==> src/rtl/triangle_controller_if.sv <==
// Controller <-> shader / rasterizer signal bundle.
// The controller uses the slave modport; the environment driving it uses master.
interface triangle_controller_if #(
    parameter int unsigned FIFO_DEPTH = 4
) ();
    localparam int unsigned CNT_W = $clog2(FIFO_DEPTH) + 1;

    logic              enable;
    logic [19:0]       num_vertices;
    logic              start_doing_shading;
    logic              MVP_ready;
    logic              controller_signal_get;
    logic [19:0]       controller_which_vertice;
    logic              data_ready;
    logic [20:0]       vertice1_depth_update;
    logic [20:0]       vertice2_depth_update;
    logic [20:0]       vertice3_depth_update;
    logic [23:0]       vertice1_color_update;
    logic [23:0]       vertice2_color_update;
    logic [23:0]       vertice3_color_update;
    logic [11:0]       screen_x1_update;
    logic [11:0]       screen_x2_update;
    logic [11:0]       screen_x3_update;
    logic [11:0]       screen_y1_update;
    logic [11:0]       screen_y2_update;
    logic [11:0]       screen_y3_update;
    logic              tri_valid;
    logic              tri_ready;
    logic [206:0]      tri_data;
    logic [CNT_W-1:0]  fifo_count;
    logic              busy;
    logic              done;

    modport slave (
        input  enable, num_vertices, MVP_ready, data_ready, tri_ready,
        input  vertice1_depth_update, vertice2_depth_update, vertice3_depth_update,
        input  vertice1_color_update, vertice2_color_update, vertice3_color_update,
        input  screen_x1_update, screen_x2_update, screen_x3_update,
        input  screen_y1_update, screen_y2_update, screen_y3_update,
        output start_doing_shading, controller_signal_get, controller_which_vertice,
        output tri_valid, tri_data, fifo_count, busy, done
    );

    modport master (
        output enable, num_vertices, MVP_ready, data_ready, tri_ready,
        output vertice1_depth_update, vertice2_depth_update, vertice3_depth_update,
        output vertice1_color_update, vertice2_color_update, vertice3_color_update,
        output screen_x1_update, screen_x2_update, screen_x3_update,
        output screen_y1_update, screen_y2_update, screen_y3_update,
        input  start_doing_shading, controller_signal_get, controller_which_vertice,
        input  tri_valid, tri_data, fifo_count, busy, done
    );
endinterface

==> src/rtl/triangle_controller.sv <==
// Walks a frame's vertex list one triangle at a time through the vertex shader
// and buffers the shaded triangles in a small FIFO for the rasterizer.
module triangle_controller #(
    parameter int unsigned FIFO_DEPTH = 4
) (
    input  logic                 clk,
    input  logic                 rst,
    triangle_controller_if.slave bus
);
    localparam int unsigned PTR_W = $clog2(FIFO_DEPTH);
    localparam int unsigned CNT_W = $clog2(FIFO_DEPTH) + 1;
    localparam int unsigned IDX_W = 20;
    localparam int unsigned TRI_W = 207;

    typedef enum logic [2:0] {
        IDLE, WAIT_MVP, ISSUE, WAIT_DATA, DRAIN, DONE
    } state_e;

    state_e           state_q, state_d;
    logic [IDX_W-1:0] nv_q, nv_d;
    logic [IDX_W-1:0] base_q, base_d;
    logic [IDX_W-1:0] which_q, which_d;
    logic             get_q, get_d;
    logic             start_q, start_d;
    logic             busy_q, busy_d;
    logic             done_q, done_d;
    logic             tri_valid_q, tri_valid_d;
    logic [TRI_W-1:0] tri_data_q, tri_data_d;
    logic [PTR_W-1:0] wr_ptr_q, wr_ptr_d;
    logic [PTR_W-1:0] rd_ptr_q, rd_ptr_d;
    logic [CNT_W-1:0] count_q, count_d;
    logic [TRI_W-1:0] mem_q [FIFO_DEPTH];

    logic             push;
    logic             pop;
    logic             slot_free;
    logic             last_tri;
    logic [TRI_W-1:0] push_data;

    // Vertex 1 in the MSBs, each vertex packed as {x, y, depth, color}.
    assign push_data = {bus.screen_x1_update, bus.screen_y1_update,
                        bus.vertice1_depth_update, bus.vertice1_color_update,
                        bus.screen_x2_update, bus.screen_y2_update,
                        bus.vertice2_depth_update, bus.vertice2_color_update,
                        bus.screen_x3_update, bus.screen_y3_update,
                        bus.vertice3_depth_update, bus.vertice3_color_update};

    always_comb begin
        state_d   = state_q;
        nv_d      = nv_q;
        base_d    = base_q;
        which_d   = which_q;
        get_d     = 1'b0;
        start_d   = 1'b0;
        push      = 1'b0;
        pop       = tri_valid_q & bus.tri_ready;
        slot_free = (count_q < CNT_W'(FIFO_DEPTH)) | pop;
        // Widened compare: no further full triangle fits after the current one.
        last_tri  = ({1'b0, base_q} + 21'd6) > {1'b0, nv_q};

        case (state_q)
            IDLE: begin
                if (bus.enable) begin
                    nv_d    = bus.num_vertices;
                    base_d  = '0;
                    start_d = 1'b1;
                    state_d = WAIT_MVP;
                end
            end
            WAIT_MVP: begin
                if (bus.MVP_ready) begin
                    state_d = (nv_q < 20'd3) ? DONE : ISSUE;
                end
            end
            ISSUE: begin
                // Only request once a FIFO slot is guaranteed for the reply.
                if (slot_free) begin
                    get_d   = 1'b1;
                    which_d = base_q;
                    state_d = WAIT_DATA;
                end
            end
            WAIT_DATA: begin
                if (bus.data_ready) begin
                    push    = 1'b1;
                    base_d  = base_q + 20'd3;
                    state_d = last_tri ? DRAIN : ISSUE;
                end
            end
            DRAIN: begin
                if (count_q == '0) begin
                    state_d = DONE;
                end
            end
            DONE:    state_d = IDLE;
            default: state_d = IDLE;
        endcase

        wr_ptr_d = push ? wr_ptr_q + PTR_W'(1) : wr_ptr_q;
        rd_ptr_d = pop  ? rd_ptr_q + PTR_W'(1) : rd_ptr_q;

        count_d = count_q;
        if (push && !pop) begin
            count_d = count_q + CNT_W'(1);
        end else if (!push && pop) begin
            count_d = count_q - CNT_W'(1);
        end

        // Head register: bypass the incoming entry when it becomes the head.
        tri_valid_d = (count_d != '0);
        tri_data_d  = tri_data_q;
        if (count_d != '0) begin
            tri_data_d = (push && (wr_ptr_q == rd_ptr_d)) ? push_data : mem_q[rd_ptr_d];
        end

        busy_d = (state_d != IDLE);
        done_d = (state_d == DONE);
    end

    always_ff @(posedge clk or posedge rst) begin
        if (rst) begin
            state_q     <= IDLE;
            nv_q        <= '0;
            base_q      <= '0;
            which_q     <= '0;
            get_q       <= 1'b0;
            start_q     <= 1'b0;
            busy_q      <= 1'b0;
            done_q      <= 1'b0;
            tri_valid_q <= 1'b0;
            tri_data_q  <= '0;
            wr_ptr_q    <= '0;
            rd_ptr_q    <= '0;
            count_q     <= '0;
            for (int unsigned i = 0; i < FIFO_DEPTH; i++) begin
                mem_q[i] <= '0;
            end
        end else begin
            state_q     <= state_d;
            nv_q        <= nv_d;
            base_q      <= base_d;
            which_q     <= which_d;
            get_q       <= get_d;
            start_q     <= start_d;
            busy_q      <= busy_d;
            done_q      <= done_d;
            tri_valid_q <= tri_valid_d;
            tri_data_q  <= tri_data_d;
            wr_ptr_q    <= wr_ptr_d;
            rd_ptr_q    <= rd_ptr_d;
            count_q     <= count_d;
            if (push) begin
                mem_q[wr_ptr_q] <= push_data;
            end
        end
    end

    assign bus.start_doing_shading      = start_q;
    assign bus.controller_signal_get    = get_q;
    assign bus.controller_which_vertice = which_q;
    assign bus.tri_valid                = tri_valid_q;
    assign bus.tri_data                 = tri_data_q;
    assign bus.fifo_count               = count_q;
    assign bus.busy                     = busy_q;
    assign bus.done                     = done_q;
endmodule
==> src/flat_wrapper.sv <==
// flat-port wrapper written by rule: the top's interface ports become plain ports
module triangle_controller_flat 
#(
    parameter int unsigned FIFO_DEPTH = 4
)
  (clk, rst, bus_enable, bus_num_vertices, bus_MVP_ready, bus_data_ready, bus_tri_ready, bus_vertice1_depth_update, bus_vertice2_depth_update, bus_vertice3_depth_update, bus_vertice1_color_update, bus_vertice2_color_update, bus_vertice3_color_update, bus_screen_x1_update, bus_screen_x2_update, bus_screen_x3_update, bus_screen_y1_update, bus_screen_y2_update, bus_screen_y3_update, bus_start_doing_shading, bus_controller_signal_get, bus_controller_which_vertice, bus_tri_valid, bus_tri_data, bus_fifo_count, bus_busy, bus_done);
  triangle_controller_if #(.FIFO_DEPTH(FIFO_DEPTH)) bus_i ();
  input  logic clk;
  input  logic rst;
  input wire logic [$bits(bus_i.enable)-1:0] bus_enable;
  input wire logic [$bits(bus_i.num_vertices)-1:0] bus_num_vertices;
  input wire logic [$bits(bus_i.MVP_ready)-1:0] bus_MVP_ready;
  input wire logic [$bits(bus_i.data_ready)-1:0] bus_data_ready;
  input wire logic [$bits(bus_i.tri_ready)-1:0] bus_tri_ready;
  input wire logic [$bits(bus_i.vertice1_depth_update)-1:0] bus_vertice1_depth_update;
  input wire logic [$bits(bus_i.vertice2_depth_update)-1:0] bus_vertice2_depth_update;
  input wire logic [$bits(bus_i.vertice3_depth_update)-1:0] bus_vertice3_depth_update;
  input wire logic [$bits(bus_i.vertice1_color_update)-1:0] bus_vertice1_color_update;
  input wire logic [$bits(bus_i.vertice2_color_update)-1:0] bus_vertice2_color_update;
  input wire logic [$bits(bus_i.vertice3_color_update)-1:0] bus_vertice3_color_update;
  input wire logic [$bits(bus_i.screen_x1_update)-1:0] bus_screen_x1_update;
  input wire logic [$bits(bus_i.screen_x2_update)-1:0] bus_screen_x2_update;
  input wire logic [$bits(bus_i.screen_x3_update)-1:0] bus_screen_x3_update;
  input wire logic [$bits(bus_i.screen_y1_update)-1:0] bus_screen_y1_update;
  input wire logic [$bits(bus_i.screen_y2_update)-1:0] bus_screen_y2_update;
  input wire logic [$bits(bus_i.screen_y3_update)-1:0] bus_screen_y3_update;
  output wire logic [$bits(bus_i.start_doing_shading)-1:0] bus_start_doing_shading;
  output wire logic [$bits(bus_i.controller_signal_get)-1:0] bus_controller_signal_get;
  output wire logic [$bits(bus_i.controller_which_vertice)-1:0] bus_controller_which_vertice;
  output wire logic [$bits(bus_i.tri_valid)-1:0] bus_tri_valid;
  output wire logic [$bits(bus_i.tri_data)-1:0] bus_tri_data;
  output wire logic [$bits(bus_i.fifo_count)-1:0] bus_fifo_count;
  output wire logic [$bits(bus_i.busy)-1:0] bus_busy;
  output wire logic [$bits(bus_i.done)-1:0] bus_done;
  assign bus_i.enable = bus_enable;
  assign bus_i.num_vertices = bus_num_vertices;
  assign bus_i.MVP_ready = bus_MVP_ready;
  assign bus_i.data_ready = bus_data_ready;
  assign bus_i.tri_ready = bus_tri_ready;
  assign bus_i.vertice1_depth_update = bus_vertice1_depth_update;
  assign bus_i.vertice2_depth_update = bus_vertice2_depth_update;
  assign bus_i.vertice3_depth_update = bus_vertice3_depth_update;
  assign bus_i.vertice1_color_update = bus_vertice1_color_update;
  assign bus_i.vertice2_color_update = bus_vertice2_color_update;
  assign bus_i.vertice3_color_update = bus_vertice3_color_update;
  assign bus_i.screen_x1_update = bus_screen_x1_update;
  assign bus_i.screen_x2_update = bus_screen_x2_update;
  assign bus_i.screen_x3_update = bus_screen_x3_update;
  assign bus_i.screen_y1_update = bus_screen_y1_update;
  assign bus_i.screen_y2_update = bus_screen_y2_update;
  assign bus_i.screen_y3_update = bus_screen_y3_update;
  assign bus_start_doing_shading = bus_i.start_doing_shading;
  assign bus_controller_signal_get = bus_i.controller_signal_get;
  assign bus_controller_which_vertice = bus_i.controller_which_vertice;
  assign bus_tri_valid = bus_i.tri_valid;
  assign bus_tri_data = bus_i.tri_data;
  assign bus_fifo_count = bus_i.fifo_count;
  assign bus_busy = bus_i.busy;
  assign bus_done = bus_i.done;
  triangle_controller #(.FIFO_DEPTH(FIFO_DEPTH)) u_core (.clk(clk), .rst(rst), .bus(bus_i));
endmodule
==> config.mk <==
export PLATFORM = asap7
export DESIGN_NAME = triangle_controller_flat
export DESIGN_NICKNAME = d
export VERILOG_FILES = /design/src/rtl/triangle_controller_if.sv /design/src/rtl/triangle_controller.sv /design/src/flat_wrapper.sv
export SDC_FILE = /design/constraint.sdc
export NUM_CORES = 2
export LEC_CHECK = 0
export ABC_AREA = 1
export ABC_CLOCK_PERIOD_IN_PS = 3060
export BUFFER_PORTS_ARGS = -buffer_cell BUFx4_ASAP7_75t_R
export CAP_MARGIN = 20
export CORE_MARGIN = 1.2
export CORE_UTILIZATION = 50
export CORNER = TC
export CTS_BUF_LIST = BUFx2_ASAP7_75t_R
export CTS_CLUSTER_DIAMETER = 5
export DETAILED_ROUTE_END_ITERATION = 6
export GPL_TIMING_DRIVEN = 0
export HOLD_SLACK_MARGIN = 6.0
export PLACE_DENSITY = 0.73
export SYNTH_ARGS = -nofsm -noshare
export SYNTH_HDL_FRONTEND = slang
export SYNTH_SLANG_ARGS = --single-unit
==> constraint.sdc <==
# times in ps, capacitances in fF
create_clock -name clk -period 3060 [get_ports clk]
set_input_delay 0 -clock clk [delete_from_list [all_inputs] [get_ports clk]]
set_output_delay 0 -clock clk [all_outputs]
set_load 0.5 [all_outputs]
==> flow_metrics.env <==
export IMPL_multiInputGateArea_um2=354
export IMPL_yosys_warnings=1
export IMPL_number_of_core_rows=149
export IMPL_syn_avg_cell_area_um2=0.148
export IMPL_tritoncts_num_buffers=203
export IMPL_num_fill_cells=7236
export IMPL_grt_pass1_wl_um=35100
export IMPL_setup_tns_final_ps=0
export IMPL_tritoncts="built"
export IMPL_timing_critical_path_arrival_ps=644
export IMPL_vias=75972
export IMPL_cts_reportedPaths_clkPinSlew_ps=26
export IMPL_clk_insertion_delay_late_ps=162
export IMPL_synthDistinctLibCells=42
export IMPL_route_detailed_vias_per_inst=7.14
export IMPL_cts_sinks=1110
export IMPL_finalWeightedCongestion=0.603
export IMPL_detail_route_iter0_violations=1876
export IMPL_instance_count_of_the_mapped_netlist=5593
export IMPL_die_width_um=43.0
export IMPL_share_of_the_yosys_chip_area_belonging_to_registers_pct=51.0
export IMPL_htree_num_levels=4
export IMPL_drt_antenna_violating_nets=0
export IMPL_fin_crit_sh_pct=16.6
export IMPL_max_clock_path_buffers=3
export IMPL_crit_required_ps=3198
export IMPL_ys_seq_elements=1110
export IMPL_mappedNetlistArea_um2=825
export IMPL_drt_wl_total_um=26500
export IMPL_grt_overflow=0
export IMPL_period_minus_slack_ps=506
export IMPL_place_port_buffers=467
export IMPL_core_area_um2=1630
export IMPL_hold_viol_final=0
export IMPL_timing_worst_setup_path_type="reg2reg"
export IMPL_setup_worst_path_end_class="flip-flop"
export IMPL_layout_drive_gt1_share_pct=43.2
export IMPL_die_area_um2=1850
export IMPL_report_final_setup_viol=0
export IMPL_pin_count=468
export IMPL_run_status="completed"
export IMPL_synth_async_reset_ratio_pct=100
export IMPL_total_power_mw=2.94
export IMPL_globalRouteTotalUtil_pct=14.8
export IMPL_number_of_antenna_repair_diodes=0
export IMPL_clock_skew_ps=15.5
export IMPL_max_transition_margin_pct=3.86
export IMPL_ff_latch_area_um2=421
export IMPL_detailroute_wirelength_m3_um=13700
export IMPL_m2_length_um=7770
export IMPL_m4RoutedLength_um=3920
export IMPL_crit_fanout=10
export IMPL_power_leakage_nw=790
export IMPL_routedWlPerCell_um=2.49
export IMPL_max_freq_mhz=1970
export IMPL_grt_setup_unrepaired="no"
export IMPL_timing_max_transition_violations_final=0
export IMPL_power_density_cell_area_nw_per_um2=2530
export IMPL_vias_in_the_first_global_route=62853
export IMPL_cts_post_setup_buffers_inserted=0
export IMPL_floorplan_initialDensity_pct=50.6
export IMPL_max_vdd_ir_drop_mv=0.901
export IMPL_area_delta_synth_final_pct=40.9
export IMPL_chipHeight_um=43.0
export IMPL_tightest_pin_transition_ps=308
export IMPL_drt_pass1_iterations=7
export IMPL_cap_violations=0
export IMPL_startpoint_type="flip-flop"
export IMPL_nets=10351
export IMPL_rrSetupSlack_ps=2554
export IMPL_grt_start_max_net_pins=108
export IMPL_ys_flop_type="DFFASRHQNx1_ASAP7_75t_R"
export IMPL_clk_root_buffer_cell="BUFx2_ASAP7_75t_R"
export IMPL_dp_final_hpwl_um=15000
export IMPL_hold_path_class="in2reg"
export IMPL_drc=0
==> per-layer routing <==
metal	global-route usage [%]	vias to the layer above	share of wire (%)
M1	-	26629	-
M7	0	-	0.049
M6	0	4	0.019
M5	3.66	10	4.2
M3	31.0	7784	52
M4	4.15	948	15
M2	33.9	40597	29
==> worst paths after layout <==
kind,start,end,cells past startpoint
max,u_core.state_q[0],u_core.bus.tri_data[82],16
min,bus_screen_y3_update[8],u_core.mem_q[53],11
max reg2reg,u_core.state_q[0],u_core.bus.tri_data[82],16
min reg2reg,u_core.bus.controller_which_vertice[1],u_core.bus.controller_which_vertice[1],2
max in group asynchronous,rst,u_core.mem_q[179],15
min in group asynchronous,rst,u_core.bus.tri_data[78],12
==> report_power, final <==
group          internal [mW]  leakage, nW  switching (mW)
Sequential             0.769          197           0.171
Clock                 0.0998         23.7           0.170
Combinational          0.967          570           0.767
==> metrics by stage <==
step	std cells	area, um2	hold WS (ps)	util [%]	setup WS (ps)
CTS	9494	1080	-148	66.1	2571
global route	10640	1160	4.98	71.3	2547
global placement	7542	932	32.3	57.1	888
floorplan	6702	874	7.90	-	1504
detailed placement	7555	938	31.9	57.5	2587
finish	10640	1160	32.6	71.3	2554
==> worst max-delay path, cell delays in order, from the launching register on <==
cell and delay [ps]:
DFFASRHQNx1_ASAP7_75t_R 72, INVx1_ASAP7_75t_R 21, AND3x4_ASAP7_75t_R 36, AND2x4_ASAP7_75t_R 25, BUFx2_ASAP7_75t_R 31, INVx4_ASAP7_75t_R 16, NOR2x2_ASAP7_75t_R 10, BUFx2_ASAP7_75t_R 22
NOR2x1_ASAP7_75t_R 19, AO221x1_ASAP7_75t_R 33, BUFx3_ASAP7_75t_R 19, OR3x1_ASAP7_75t_R 31, BUFx6f_ASAP7_75t_R 28, BUFx12f_ASAP7_75t_R 28, BUFx12f_ASAP7_75t_R 34, NOR2x1_ASAP7_75t_R 13
AO21x2_ASAP7_75t_R 19
==> layout by cell type (no fill, tap or decap), types with 7 or more instances in the layout <==
master                   count
BUFx2_ASAP7_75t_R         3375
AO21x1_ASAP7_75t_R        1772
DFFASRHQNx1_ASAP7_75t_R   1110
TIEHIx1_ASAP7_75t_R       1110
NOR2x1_ASAP7_75t_R        1104
BUFx4_ASAP7_75t_R          467
INVx1_ASAP7_75t_R          317
NAND3x1_ASAP7_75t_R        220
OA21x2_ASAP7_75t_R         217
AO21x2_ASAP7_75t_R         147
NAND2x1_ASAP7_75t_R         57
INVx2_ASAP7_75t_R           53
AND3x1_ASAP7_75t_R          43
AOI21x1_ASAP7_75t_R         31
OAI21x1_ASAP7_75t_R         29
BUFx3_ASAP7_75t_R           28
BUFx4f_ASAP7_75t_R          23
AND2x2_ASAP7_75t_R          20
XOR2x2_ASAP7_75t_R          15
NAND2x2_ASAP7_75t_R         15
BUFx12f_ASAP7_75t_R         14
BUFx24_ASAP7_75t_R          13
NOR2x2_ASAP7_75t_R          12
INVx3_ASAP7_75t_R           11
BUFx6f_ASAP7_75t_R           9
NOR3x1_ASAP7_75t_R           9
OR3x1_ASAP7_75t_R            7
==> synth_stat cells, drive strengths merged (3+ instances only) <==
cell type  number  area share, %
OA21          217            2.7
AOI21          31           0.44
OR3             7          0.074
INV           327            1.8
OAI21          29           0.41
OAI22           3          0.053
NAND2          72           0.87
NAND3         220            4.3
AO21         1919             21
XOR2           18           0.36
AND3           44           0.48
DFFASRHQN    1110             51
NOR3            9           0.17
AND2           22           0.25
BUF           428            4.4
OA211           3          0.042
OR4             5          0.064
NOR2         1116             12
==> logic make-up after synthesis <==
group / count (synthesis) / synth area share (%)
AOI/OAI and AO/OA: 2207 / 24.3
and+or+nand+nor: 1500 / 18.2
DFF: 1110 / 51.0
buffers and inverters: 755 / 6.12
xor gates and xnor gates: 19 / 0.375
adders and majority gates: 1 / 0.0159
other: 1 / 0.00530
==> layout make-up <==
cell class,instances,area share (%)
timing repair buffer,3211,21.7
multi-input combinational,3727,30.4
tie,1110,4.18
sequential,1110,36.2
clock buffer,293,1.84
tap,373,0.936
buffer,428,3.10
inverter,327,1.25
clock inverter,61,0.334
==> sequential cells by signal, summed over array words and instances (netlist names) <==
signal	cells
u_core.bus.done	1
u_core.bus.tri_data	207
u_core.bus.controller_which_vertice	20
u_core.bus.tri_valid	1
u_core.bus.start_doing_shading	1
u_core.mem_q	828
u_core.bus.controller_signal_get	1
u_core.wr_ptr_q	2
u_core.bus.fifo_count	3
u_core.state_q	3
u_core.base_q	20
u_core.rd_ptr_q	2
u_core.bus.busy	1
u_core.nv_q	20
==> what timing repair did <==
item / 4_1_cts / 5_1_grt
hold buffers: 1585 / 1146
endpoints found under the hold margin: 1821 / 757
setup endpoints to repair: 0 / 0
Note: power is estimated with default switching activity, not from simulation.
